===== src/rtl/sys_cmd_frame_tx.sv =====
// rtl/sys_cmd_frame_tx.sv - UART command framer: sends one command frame, then collects its response
// Optional feature: define RSP_TIMEOUT_EN to bound each response-byte wait to TIMEOUT_CYC cycles.
module sys_cmd_frame_tx #(
  parameter int Data_Width  = 8,
  parameter int Addr_Width  = 4,
  parameter int TIMEOUT_CYC = 1023
) (
  input  logic                    REF_CLK,
  input  logic                    RST,
  input  logic                    CMD_VLD,
  input  logic [1:0]              CMD_OP,
  input  logic [Addr_Width-1:0]   CMD_ADDR,
  input  logic [Data_Width-1:0]   CMD_DATA,
  input  logic [Data_Width-1:0]   CMD_OPB,
  input  logic [3:0]              CMD_FUN,
  output logic                    CMD_BUSY,
  output logic [Data_Width-1:0]   TX_P_Data,
  output logic                    TX_D_VLD,
  input  logic                    TX_Busy,
  input  logic [Data_Width-1:0]   RX_P_Data,
  input  logic                    RX_D_VLD,
  output logic [2*Data_Width-1:0] RSP_Data,
  output logic                    RSP_VLD,
  output logic                    RSP_TIMEOUT
);

  typedef enum logic [2:0] {S_IDLE, S_SEND, S_WAIT_HI, S_WAIT_LO, S_RSP_LO, S_RSP_HI, S_DONE} state_t;

  localparam logic [1:0] OP_RF_WR = 2'd0;
  localparam logic [1:0] OP_RF_RD = 2'd1;
  localparam logic [1:0] OP_ALU   = 2'd2;
  localparam logic [Data_Width-1:0] HDR_WR  = Data_Width'(8'hAA);
  localparam logic [Data_Width-1:0] HDR_RD  = Data_Width'(8'hBB);
  localparam logic [Data_Width-1:0] HDR_ALU = Data_Width'(8'hCC);
  localparam logic [Data_Width-1:0] HDR_NOP = Data_Width'(8'hDD);

  state_t                  state_q, state_d;
  logic [1:0]              op_q, op_d, idx_q, idx_d;
  logic [Addr_Width-1:0]   addr_q, addr_d;
  logic [Data_Width-1:0]   data_q, data_d, opb_q, opb_d, tx_data_q, tx_data_d;
  logic [3:0]              fun_q, fun_d;
  logic                    busy_q, busy_d, tx_vld_q, tx_vld_d, rsp_vld_q, rsp_vld_d;
  logic [2*Data_Width-1:0] rsp_q, rsp_d;
`ifdef RSP_TIMEOUT_EN
  localparam int CNT_W = $clog2(TIMEOUT_CYC + 1);
  logic [CNT_W-1:0]        cnt_q, cnt_d;
  logic                    to_q, to_d;
`endif

  function automatic logic [Data_Width-1:0] frame_byte(
    input logic [1:0] op, input logic [1:0] idx, input logic [Addr_Width-1:0] addr,
    input logic [Data_Width-1:0] a, input logic [Data_Width-1:0] b, input logic [3:0] fun);
    logic [Data_Width-1:0] addr_x, fun_x, byte_v;
    addr_x = Data_Width'(addr);
    fun_x  = Data_Width'(fun);
    case (op)
      OP_RF_WR: byte_v = (idx == 2'd0) ? HDR_WR : (idx == 2'd1) ? addr_x : a;
      OP_RF_RD: byte_v = (idx == 2'd0) ? HDR_RD : addr_x;
      OP_ALU:   byte_v = (idx == 2'd0) ? HDR_ALU : (idx == 2'd1) ? a : (idx == 2'd2) ? b : fun_x;
      default:  byte_v = (idx == 2'd0) ? HDR_NOP : fun_x;
    endcase
    return byte_v;
  endfunction

  function automatic logic [1:0] last_idx(input logic [1:0] op);
    case (op)
      OP_RF_WR: last_idx = 2'd2;
      OP_ALU:   last_idx = 2'd3;
      default:  last_idx = 2'd1;
    endcase
  endfunction

  always_comb begin
    state_d   = state_q;
    op_d      = op_q;
    idx_d     = idx_q;
    addr_d    = addr_q;
    data_d    = data_q;
    opb_d     = opb_q;
    fun_d     = fun_q;
    busy_d    = busy_q;
    tx_data_d = tx_data_q;
    tx_vld_d  = tx_vld_q;
    rsp_d     = rsp_q;
    rsp_vld_d = 1'b0;
`ifdef RSP_TIMEOUT_EN
    cnt_d     = cnt_q;
    to_d      = 1'b0;
`endif
    case (state_q)
      S_IDLE: if (CMD_VLD) begin
        op_d      = CMD_OP;
        addr_d    = CMD_ADDR;
        data_d    = CMD_DATA;
        opb_d     = CMD_OPB;
        fun_d     = CMD_FUN;
        idx_d     = 2'd0;
        busy_d    = 1'b1;
        tx_vld_d  = 1'b1;
        tx_data_d = frame_byte(CMD_OP, 2'd0, CMD_ADDR, CMD_DATA, CMD_OPB, CMD_FUN);
        state_d   = S_SEND;
      end
      S_SEND: if (TX_Busy) begin
        tx_vld_d = 1'b0;
        state_d  = S_WAIT_HI;
      end
      S_WAIT_HI: state_d = S_WAIT_LO;
      S_WAIT_LO: if (!TX_Busy) begin
        if (idx_q != last_idx(op_q)) begin
          idx_d     = idx_q + 2'd1;
          tx_data_d = frame_byte(op_q, idx_q + 2'd1, addr_q, data_q, opb_q, fun_q);
          tx_vld_d  = 1'b1;
          state_d   = S_SEND;
        end else if (op_q == OP_RF_WR) begin
          rsp_vld_d = 1'b1;
          state_d   = S_DONE;
        end else begin
          state_d = S_RSP_LO;
`ifdef RSP_TIMEOUT_EN
          cnt_d   = '0;
`endif
        end
      end
      S_RSP_LO: if (RX_D_VLD) begin
        rsp_d[Data_Width-1:0] = RX_P_Data;
        if (op_q == OP_RF_RD) begin
          rsp_d[2*Data_Width-1:Data_Width] = '0;
          rsp_vld_d = 1'b1;
          state_d   = S_DONE;
        end else begin
          state_d = S_RSP_HI;
`ifdef RSP_TIMEOUT_EN
          cnt_d   = '0;
`endif
        end
      end
`ifdef RSP_TIMEOUT_EN
      else if (cnt_q == CNT_W'(TIMEOUT_CYC)) begin
        rsp_d     = '0;
        rsp_vld_d = 1'b1;
        to_d      = 1'b1;
        state_d   = S_DONE;
      end else begin
        cnt_d = cnt_q + CNT_W'(1);
      end
`endif
      S_RSP_HI: if (RX_D_VLD) begin
        rsp_d[2*Data_Width-1:Data_Width] = RX_P_Data;
        rsp_vld_d = 1'b1;
        state_d   = S_DONE;
      end
`ifdef RSP_TIMEOUT_EN
      else if (cnt_q == CNT_W'(TIMEOUT_CYC)) begin
        rsp_d[2*Data_Width-1:Data_Width] = '0;
        rsp_vld_d = 1'b1;
        to_d      = 1'b1;
        state_d   = S_DONE;
      end else begin
        cnt_d = cnt_q + CNT_W'(1);
      end
`endif
      S_DONE: begin
        busy_d  = 1'b0;
        state_d = S_IDLE;
      end
      default: state_d = S_IDLE;
    endcase
  end

  always_ff @(posedge REF_CLK) begin
    if (RST) begin
      state_q   <= S_IDLE;
      op_q      <= '0;
      idx_q     <= '0;
      addr_q    <= '0;
      data_q    <= '0;
      opb_q     <= '0;
      fun_q     <= '0;
      busy_q    <= 1'b0;
      tx_data_q <= '0;
      tx_vld_q  <= 1'b0;
      rsp_q     <= '0;
      rsp_vld_q <= 1'b0;
`ifdef RSP_TIMEOUT_EN
      cnt_q     <= '0;
      to_q      <= 1'b0;
`endif
    end else begin
      state_q   <= state_d;
      op_q      <= op_d;
      idx_q     <= idx_d;
      addr_q    <= addr_d;
      data_q    <= data_d;
      opb_q     <= opb_d;
      fun_q     <= fun_d;
      busy_q    <= busy_d;
      tx_data_q <= tx_data_d;
      tx_vld_q  <= tx_vld_d;
      rsp_q     <= rsp_d;
      rsp_vld_q <= rsp_vld_d;
`ifdef RSP_TIMEOUT_EN
      cnt_q     <= cnt_d;
      to_q      <= to_d;
`endif
    end
  end

  assign CMD_BUSY  = busy_q;
  assign TX_P_Data = tx_data_q;
  assign TX_D_VLD  = tx_vld_q;
  assign RSP_Data  = rsp_q;
  assign RSP_VLD   = rsp_vld_q;
`ifdef RSP_TIMEOUT_EN
  assign RSP_TIMEOUT = to_q;
`else
  assign RSP_TIMEOUT = 1'b0;
`endif

endmodule


===== config.mk =====
export PLATFORM = ihp-sg13g2
export DESIGN_NAME = sys_cmd_frame_tx
export DESIGN_NICKNAME = d
export VERILOG_FILES = /design/src/rtl/sys_cmd_frame_tx.sv
export SDC_FILE = /design/constraint.sdc
export NUM_CORES = 1
export LEC_CHECK = 0
export BUFFER_PORTS_ARGS = -buffer_cell sg13g2_buf_2
export CAP_MARGIN = 20
export CORE_ASPECT_RATIO = 0.9
export CORE_MARGIN = 25
export CORE_UTILIZATION = 30
export DETAILED_ROUTE_END_ITERATION = 8
export GPL_TIMING_DRIVEN = 0
export PLACE_DENSITY = 0.5
export SKIP_LAST_GASP = 1
export SYNTH_ARGS = -nofsm -noshare
export SYNTH_HDL_FRONTEND = slang
export SYNTH_SLANG_ARGS = --single-unit
export TNS_END_PERCENT = 10

===== constraint.sdc =====
create_clock -name REF_CLK -period 1.6 [get_ports REF_CLK]
set_clock_uncertainty 0.05 [all_clocks]
set_input_delay 0.32 -clock REF_CLK [delete_from_list [all_inputs] [get_ports REF_CLK]]
set_output_delay 0.32 -clock REF_CLK [all_outputs]
set_load 0.1 [all_outputs]

==> metrics.csv, run 1 <==
metric;value;unit
synth_common_cells;nand2_1 (72), dfrbpq_1 (58), a21oi_1 (51), o21ai_1 (28), nor2_1 (24);
ys.flop_type;dfrbpq_1;
fin_crit_sh;98.1;%
pre_cts_ws;-0.136;ns
metal3_length;6610;um
metal4WireLength;303;um
worst_pin_slew;0.328;ns
antenna_cells;0;
critPathCaptureType;flop;
clockBufferDepth;2;
max_freq;0.637;GHz
yosys-top-cells-area;dfrbpq_1 (49%), nand2_1 (9.1%), a21oi_1 (8.0%);
path_delay_family;compound AO/OA/AOI/OAI gates;
grt_max_degree;17;
vias;3001;
drv_fanout;1;
die_h;181;um
setup_viol;0;
ys_seq_area_share;49.4;%
portBuffers;64;
violations;max-fanout violations;
cts_root_buf;buf_8;
dp.cells;530;
wl_per_cell;25.2;um
start_util;30.8;%
drive_above_1_share;16.6;%
fin_nets;590;
dp.final_hpwl;11200;um
synth.distinct_cells;28;
grt_antenna_before_repair;0;
hold_buffers;0;
slew_headroom;86.9;%
max_stage_delay;0.18;ns
worstPathMaxFanout;8;
critPathKind;flop to flop;
whs;0.149;ns
path_buf_inv;4;
num_rows;34;
ys_ff_latch;58;
outcome;finished, violations left;
peakVddDrop;0.00710;V
grt_pass1_wl;21400;um
first_pass_iters;4;
numCtsBuffers;17;
drtIter0Drc;103;
arrival;1.67;ns
synth.cell_area;5750;um^2
grt_use_total;5.37;%
rsz0062_at_grt;yes;
grt_pass1_vias;3212;
insertion_delay;0.29;ns
stdcell_count;555;
antenna_left;0;
place_congestion;0.499;
routed_wirelength;14000;um
drc;0;
io_pins;67;
synth_cells;384;
syn_to_final_growth;34.4;%
maxSlewViolCount;0;
power_leakage;715;nW
cts_tree;done;
die-area;35500;um^2
synth_area_per_cell;15.0;um^2
synth_top_area_share;49.4;%
die_w;196;um
finalHoldViolCount;0;
core_area;18700;um^2
cts_sinks;58;
cp_cell_sequence;buf_8, buf_1, xor2_1, o21ai_1, a21o_1, buf_8, buf_1, o21ai_1, a21oi_1;
viasPerCell;5.41;
synthMostInstantiatedCell;nand2_1;
drv_cap;0;
hp-class;input port to flop;
grt-ovfl-total;0;
finalSetupTns;0;ns
yosysTopAreaCell;dfrbpq_1;
wl_metal2;7090;um
power_density;662;nW/um^2
period_minus_slack;1.57;ns
path_clk_slew;0.03;ns
synth_warnings;1;
cp.required;1.70;ns
tap_cells;0;
htreeDepth;4;
power.total;5.12;mW
critPathLaunchType;flop;
cp_slowest_cell;dfrbpq_1;
fin_ws;0.0311;ns
-- sequential cells by signal, summed over array words and instances, names as in the netlist --
signal / count
data_q: 8
addr_q: 4
RSP_VLD: 1
opb_q: 8
TX_D_VLD: 1
CMD_BUSY: 1
op_q: 2
state_q: 3
idx_q: 2
TX_P_Data: 8
RSP_Data: 16
fun_q: 4
-- report_power, final --
| part | internal [mW] | switching (mW) | total, mW |
|---|---|---|---|
| sequential | 2.16 | 0.0584 | 2.22 |
| clock | 1.50 | 0.568 | 2.07 |
| combinational | 0.278 | 0.552 | 0.830 |
| total | 3.94 | 1.18 | 5.12 |
-- worst reg2reg max path, stage delays in order (launching register included) --
cell	delay [ns]
dfrbpq_1	0.18
buf_8	0.07
buf_1	0.17
xor2_1	0.16
o21ai_1	0.17
a21o_1	0.16
buf_8	0.08
buf_1	0.17
o21ai_1	0.11
a21oi_1	0.10
-- area by class of cell --
type | instances | area (um^2)
tie | 59 | 428
multi-input combinational | 278 | 2540
buffer | 30 | 276
clock buffer | 17 | 749
clock inverter | 6 | 32.7
timing repair buffer | 92 | 786
sequential | 58 | 2840
fill | 1220 | 11000
inverter | 15 | 81.6
-- routing by layer --
| metal | part of all wire [%] | global-route usage, % | up-vias |
|---|---|---|---|
| Metal3 | 47 | 9.26 | 46 |
| Metal4 | 2.2 | 0 | 0 |
| Metal2 | 51 | 12.6 | 1323 |
| Metal5 | 0 | 0 | - |
| Metal1 | - | - | 1632 |
-- cells in the final DEF (no fill, tap or decap) --
| master | count |
|---|---|
| a21o_1 | 3 |
| a21oi_1 | 51 |
| a21oi_2 | 1 |
| a221oi_1 | 8 |
| a22oi_1 | 14 |
| and2_1 | 11 |
| and3_1 | 1 |
| buf_1 | 49 |
| buf_16 | 16 |
| buf_2 | 70 |
| buf_8 | 4 |
| dfrbpq_1 | 58 |
| inv_1 | 21 |
| mux2_1 | 5 |
| nand2_1 | 72 |
| nand2b_1 | 16 |
| nand3_1 | 8 |
| nand3b_1 | 7 |
| nand4_1 | 3 |
| nor2_1 | 24 |
| nor2b_1 | 13 |
| nor2b_2 | 1 |
| nor3_1 | 3 |
| nor4_1 | 3 |
| o21ai_1 | 28 |
| or2_1 | 3 |
| or3_1 | 1 |
| tiehi | 58 |
| tielo | 1 |
| xor2_1 | 2 |
-- timing repair --
| action | CTS | global route |
|---|---|---|
| setup buffers | 1 | 2 |
| cloned | 0 | 0 |
| hold endpoints to repair | 0 | 0 |
| gates resized for setup | 0 | 2 |
| setup endpoints to repair | 8 | 21 |
| pin swaps | 1 | 1 |
-- per-stage QoR --
stage               util, %  area, um^2
floorplan                 -        6170
global placement       36.1        6750
detailed placement     37.1        6930
CTS                    41.3        7720
global route           41.4        7730
finish                 41.4        7730
-- path summary, 6_finish.rpt --
| path | startpoint | to | slack (ns) | cells past startpoint |
|---|---|---|---|---|
| min | CMD_ADDR[1] | addr_q[1] | 0.15 | 3 |
| max reg2reg | idx_q[0] | idx_q[1] | 0.03 | 9 |
| min reg2reg | TX_P_Data[6] | TX_P_Data[6] | 0.25 | 2 |
| max | idx_q[0] | idx_q[1] | 0.03 | 9 |
-- kinds of logic after synthesis --
| family | Yosys count | share of synthesized area, % |
|---|---|---|
| buffers and inverters | 46 | 6.34 |
| multiplexers | 5 | 1.58 |
| AND/OR/NAND/NOR | 166 | 23.9 |
| other | 2 | 0.252 |
| flip-flops | 58 | 49.4 |
| XOR/XNOR | 2 | 0.505 |
| AO/OA/AOI/OAI | 105 | 18.0 |
Power figures use the tool's default switching activity.
==> run 2, diff against run 1 <==
Settings changed: ABC_AREA from default to 1.
==> run 2 against run 1 <==
The flow still finishes with violations (max-fanout violations). Area after synthesis down 3.1%. Sequential power increased by 3%. Combinational power is 14% higher. Routed wire length shrank 4.5%. Die area fell by 2.3%. Clock power about the same. Core utilization rose by 0.58 points. Final cell count is 1.8% lower. Highest routed layer unchanged.
==> metrics.csv, run 2 <==
metric;value;unit;change
outcome;finished, violations left;;
violations;max-fanout violations;;
multi_input_area;2240;um^2;-12%
synth_area_per_cell;14.5;um^2;-3.1%
peakVddDrop;0.00560;V;-21%
viasPerCell;5.27;;-2.6%
rsz0062_at_grt;yes;;
dp.cells;520;;-1.9%
critPathCaptureType;flop;;
layout_common_cells;buf_2 (69), dfrbpq_1 (58), tiehi (58);;
routed_wirelength;13400;um;-4.5%
drv_cap;0;;unchanged
slew_headroom;87.8;%;+0.90 points
critPathKind;flop to flop;;
finalHoldViolCount;0;;unchanged
cp_slowest_cell;dfrbpq_1;;
worst_pin_slew;0.306;ns;-0.0225 ns
place_congestion;0.485;;-2.7%
stdcell_count;545;;-1.8%
drc;0;;unchanged
cts_tree;done;;
yosys-top-cells-area;dfrbpq_1 (51%), a21oi_1 (8.6%), o21ai_1 (7.5%);;
grt_max_degree;17;;unchanged
yosysTopAreaCell;dfrbpq_1;;
numCtsBuffers;17;;unchanged
utilization;41.9;%;+0.58 points
seqCellArea;2840;um^2;unchanged
tap_cells;0;;unchanged
die_w;194;um;-1.2%
max_freq;0.686;GHz;+7.7%
syn_to_final_growth;34.2;%;
cpMostUsedCell;buf_2;;
fin_crit_sh;91.1;%;-7.0 points
synth_warnings;1;;unchanged
cp_cell_sequence;buf_2, buf_2, xor2_1, nand3_1, nand3_1, buf_8, buf_2, nand2_1, nand2_1, nor2_1;;
grt_pass1_vias;3013;;-6.2%
p_int;4.00;mW;+1.4%
synth_common_cells;dfrbpq_1 (58), nand2_1 (54), a21oi_1 (53), o21ai_1 (46), inv_1 (45);;
grt_pass1_wl;20000;um;-6.8%
ys_ff_latch;58;;unchanged
vias;2870;;-4.4%
place_area;6680;um^2;-3.6%
synth_top_area_share;51.0;%;+1.6 points
synth_cells;384;;unchanged
cp.required;1.73;ns;+0.03 ns
io_pins;67;;unchanged
drv_fanout;1;;unchanged
portBuffers;64;;unchanged
final_area;7480;um^2;-3.2%
core_area;17800;um^2;-4.5%
dp.final_hpwl;10800;um;-3.6%
drtIter0Drc;116;;+13%
antenna_left;0;;unchanged
hp-class;input port to flop;;
cts_sinks;58;;unchanged
grt_antenna_before_repair;0;;unchanged
setup_viol;0;;unchanged
first_pass_iters;4;;unchanged
nFillCells;1151;;-5.7%
grt-ovfl-total;0;;unchanged
synth.cell_area;5580;um^2;-3.1%
htreeDepth;4;;unchanged
maxSlewViolCount;0;;unchanged
power.total;5.31;mW;+3.7%
period_minus_slack;1.46;ns;-0.112 ns
critPathLaunchType;flop;;
clockBufferDepth;2;;unchanged
seq_power_share;42.9;%;-0.4 points
insertion_delay;0.30;ns;about the same
max_stage_delay;0.19;ns;about the same
die_h;179;um;-1.1%
arrival;1.58;ns;-0.09 ns
synthMostInstantiatedCell;dfrbpq_1;;
antenna_cells;0;;unchanged
worstPathMaxFanout;8;;unchanged
die-area;34700;um^2;-2.3%
largest_reg_flops;16;;unchanged
start_util;31.2;%;+0.47 points
power_switching;1.31;mW;+11%
p_sw_share;24.7;%;+1.7 points
power_leakage;685;nW;-4.3%
grt_use_total;5.40;%;+0.029 points
ys.flop_type;dfrbpq_1;;
p_clk_share;39.2;%;-1.3 points
power_density;710;nW/um^2;+7.1%
path_buf_inv;4;;unchanged
wl_per_cell;24.5;um;-2.7%
final_common_cell;buf_2;;
combPwrFrac;17.9;%;+1.7 points
cts_root_buf;buf_8;;
ys_seq_area_share;51.0;%;+1.6 points
drive_above_1_share;19.6;%;+3.1 points
path_clk_slew;0.03;ns;about the same
num_rows;33;;-2.9%
finalSetupTns;0;ns;unchanged
path_delay_family;buffers and inverters;;
fin_nets;580;;-1.7%
synth.distinct_cells;31;;+11%
==> run 2: final timing paths <==
kind | from | to | slack (ns) | cells after the start
setup reg to reg | idx_q[1] | idx_q[0] | 0.14 | 10
setup / recovery | idx_q[1] | idx_q[0] | 0.14 | 10
hold reg to reg | RSP_Data[7] | RSP_Data[7] | 0.23 | 2
hold / removal | RX_P_Data[2] | RSP_Data[10] | 0.18 | 3
==> run 2: cell families after synthesis <==
family	share of synthesized area (%)
AOI/OAI and AO/OA	18.9
other	0.260
xor gates and xnor gates	0.521
DFF	51.0
and+or+nand+nor	20.7
buffers and inverters	8.69
==> run 2: through the flow <==
| stage | hold slack [ns] | worst slack, ns |
|---|---|---|
| after floorplan | 0.215 | 0.452 |
| after global placement | 0.228 | 0.180 |
| after detailed placement | 0.227 | -0.0709 |
| after CTS | 0.161 | 0.0867 |
| after global routing | 0.153 | -0.0000199 |
| final | 0.180 | 0.143 |
==> run 2: power by group through the flow <==
stage / Clock (mW) / Sequential (mW) / Combinational [mW]
floorplan: 0 / 2.48 / 0.477
global placement: 0 / 2.29 / 0.913
detailed placement: 0 / 2.30 / 0.940
CTS: 2.12 / 2.28 / 0.945
global route: 2.19 / 2.30 / 1.05
finish: 2.08 / 2.28 / 0.948
==> run 2: per-layer routing <==
metal / part of all wire [%] / routed length, um / track usage (%)
Metal4: 1.7 / 222 / 0
Metal2: 50 / 6720 / 12.3
Metal3: 48 / 6430 / 9.53
Metal5: 0 / 0 / 0
==> run 2: what timing repair did <==
action	CTS	global route
setup buffers	0	2
setup endpoints to repair	7	15
pin swaps	0	1
hold buffers	0	0
resized for setup	2	2
==> run 2: final cells by class <==
type	instances	area share, %
buffer	21	2.91
clock buffer	17	10.0
clock inverter	6	0.436
inverter	48	3.56
multi-input combinational	255	29.9
sequential	58	38.0
tie	59	5.72
timing repair buffer	81	9.51
==> run 2: tightest hold or removal path, stage by stage <==
cell	delay [ns]
buf_2	0.06
a22oi_1	0.07
nor2_1	0.04
==> run 3, diff against run 2 <==
Settings changed: CORE_UTILIZATION 30 to 28, PLACE_DENSITY 0.5 to default.
==> run 3 against run 2 <==
Routed wire length is 1.8% lower. The flow still finishes with violations (max-fanout violations). Hold slack better by 0.0012 ns. Register-to-register slack worse by 0.06 ns. Combinational power down 1%. Critical path depth unchanged. Final area shrank 0.15%. Final cell count down 0.18%. Sequential cell count did not move. Total power fell by 0.80%. Highest routed layer is now Metal5.
==> metrics.csv, run 3 (synthesis results as in run 2) <==
metric;value;unit;change
die-area;36500;um^2;+5.2%
cp.required;1.73;ns;about the same
drv_fanout;1;;unchanged
cp-startpoint;idx_q[1];;
hp-class;input port to flop;;
maxSlewViolCount;0;;unchanged
grt_use_total;4.95;%;-0.45 points
worstPathMaxFanout;8;;unchanged
insertion_delay;0.29;ns;about the same
grt_antenna_before_repair;0;;unchanged
metal3_length;5750;um;-11%
utilization;38.2;%;-3.7 points
rrSetupSlack;0.09;ns;-0.06 ns
grt_pass1_vias;3076;;+2.1%
first_pass_iters;4;;unchanged
finalHoldViolCount;0;;unchanged
critPathLaunchType;flop;;
peakVddDrop;0.00911;V;+63%
fin_ws;0.0869;ns;-0.0557 ns
metal2_usage;12.2;%;-0.094 points
layout_common_cells;buf_2 (67), dfrbpq_1 (58), tiehi (58);;
vias;2980;;+3.8%
violations;max-fanout violations;;
drv_cap;0;;unchanged
hold_start;RX_P_Data[3];;
die_w;199;um;+2.6%
cts_sinks;58;;unchanged
antenna_left;0;;unchanged
hold_depth;3;;unchanged
drive_above_1_share;19.3;%;-0.33 points
pre_cts_ws;-0.0250;ns;+0.0458 ns
path_clk_slew;0.03;ns;about the same
grt_max_degree;17;;unchanged
tap_cells;0;;unchanged
fin_crit_sh;94.6;%;+3.5 points
clockBufferDepth;2;;unchanged
routed_wirelength;13100;um;-1.8%
whs;0.181;ns;+0.00120 ns
fin_nets;579;;-0.17%
start_util;28.5;%;-2.7 points
num_rows;35;;+6.1%
viasPerCell;5.48;;+4.0%
die_h;184;um;+2.5%
nFillCells;1299;;+13%
setup_viol;0;;unchanged
wl_metal2;6870;um;+2.3%
r2r-start;idx_q[1];;
period_minus_slack;1.51;ns;+0.0557 ns
arrival;1.64;ns;+0.06 ns
core_area;19600;um^2;+9.6%
drtIter0Drc;168;;+45%
endpoint;idx_q[0];;
worst_pin_slew;0.303;ns;-0.00308 ns
grt_pass1_wl;20100;um;+0.72%
max_freq;0.661;GHz;-3.7%
htreeDepth;4;;unchanged
dp.final_hpwl;10600;um;-1.2%
multi_input_area;2240;um^2;unchanged
final_common_cell;buf_2;;
rsz0062_at_grt;yes;;
grt-ovfl-total;0;;unchanged
top_usage_layer;Metal2;;
cts_tree;done;;
drc;0;;unchanged
metal3_usage;7.94;%;-1.6 points
antenna_cells;0;;unchanged
r2r-end;idx_q[0];;
use_metal4;0.0976;%;+0.098 points
place_congestion;0.492;;+1.5%
place_area;6680;um^2;unchanged
slew_headroom;87.9;%;+0.12 points
ff2ff_path_depth;10;;unchanged
syn_to_final_growth;34.0;%;
io_pins;67;;unchanged
largest_reg_flops;16;;unchanged
power_leakage;788;nW;+15%
outcome;finished, violations left;;
portBuffers;64;;unchanged
metal4WireLength;502;um;+130%
final_area;7470;um^2;-0.15%
critPathCaptureType;flop;;
critPathKind;flop to flop;;
seqCellArea;2840;um^2;unchanged
power.total;5.27;mW;-0.80%
cts_root_buf;buf_8;;
power_density;705;nW/um^2;-0.65%
numCtsBuffers;17;;unchanged
wl_per_cell;24.1;um;-1.6%
==> run 3: timing repair <==
| action | in CTS | in global routing |
|---|---|---|
| pin swaps | 1 | 0 |
| hold buffers | 0 | 0 |
| setup buffers | 1 | 0 |
| gates resized for setup | 0 | 2 |
| endpoints found under the setup margin | 6 | 13 |
==> run 3: where the power goes <==
group          switching, mW  internal, mW  total (mW)
clock network          0.544          1.50        2.05
registers             0.0733          2.21        2.28
logic                  0.655         0.284       0.938
==> run 3: area by class of cell <==
| type | instances | share of cell area (%) |
|---|---|---|
| Buffer | 21 | 2.91 |
| Timing Repair Buffer | 80 | 9.37 |
| Clock inverter | 6 | 0.437 |
| Clock buffer | 17 | 10.0 |
| Multi-Input combinational cell | 255 | 29.9 |
| Tie cell | 59 | 5.73 |
| Inverter | 48 | 3.57 |
| Sequential cell | 58 | 38.0 |
==> run 3: layer usage <==
metal	share of wire, %	vias to the layer above
Metal1	-	1558
Metal2	52	1334
Metal3	44	84
Metal4	3.8	4
Metal5	0.084	-
==> run 3: how the worst min path moves through the flow <==
stage	end	slack, ns
2_1_floorplan	fun_q[1]	0.22
6_report	RSP_Data[11]	0.18
4_1_cts	RSP_Data[11]	0.16
3_5_place_dp	RSP_Data[7]	0.23
5_1_grt	RSP_Data[9]	0.15
3_3_place_gp	RSP_Data[6]	0.23
==> run 3: critical path: stages, from the launching register on <==
cell,delay [ns]
dfrbpq_1,0.19
buf_2,0.09
buf_1,0.19
xor2_1,0.18
nand3_1,0.18
nand3_1,0.13
buf_8,0.10
buf_2,0.13
nand2_1,0.07
nand2_1,0.05
nor2_1,0.04
==> run 3: metrics by stage <==
step	std cells	setup TNS [ns]
finish	544	0
global placement	505	0
CTS	544	0
detailed placement	520	-0.107
global route	544	-0.0398
floorplan	441	0
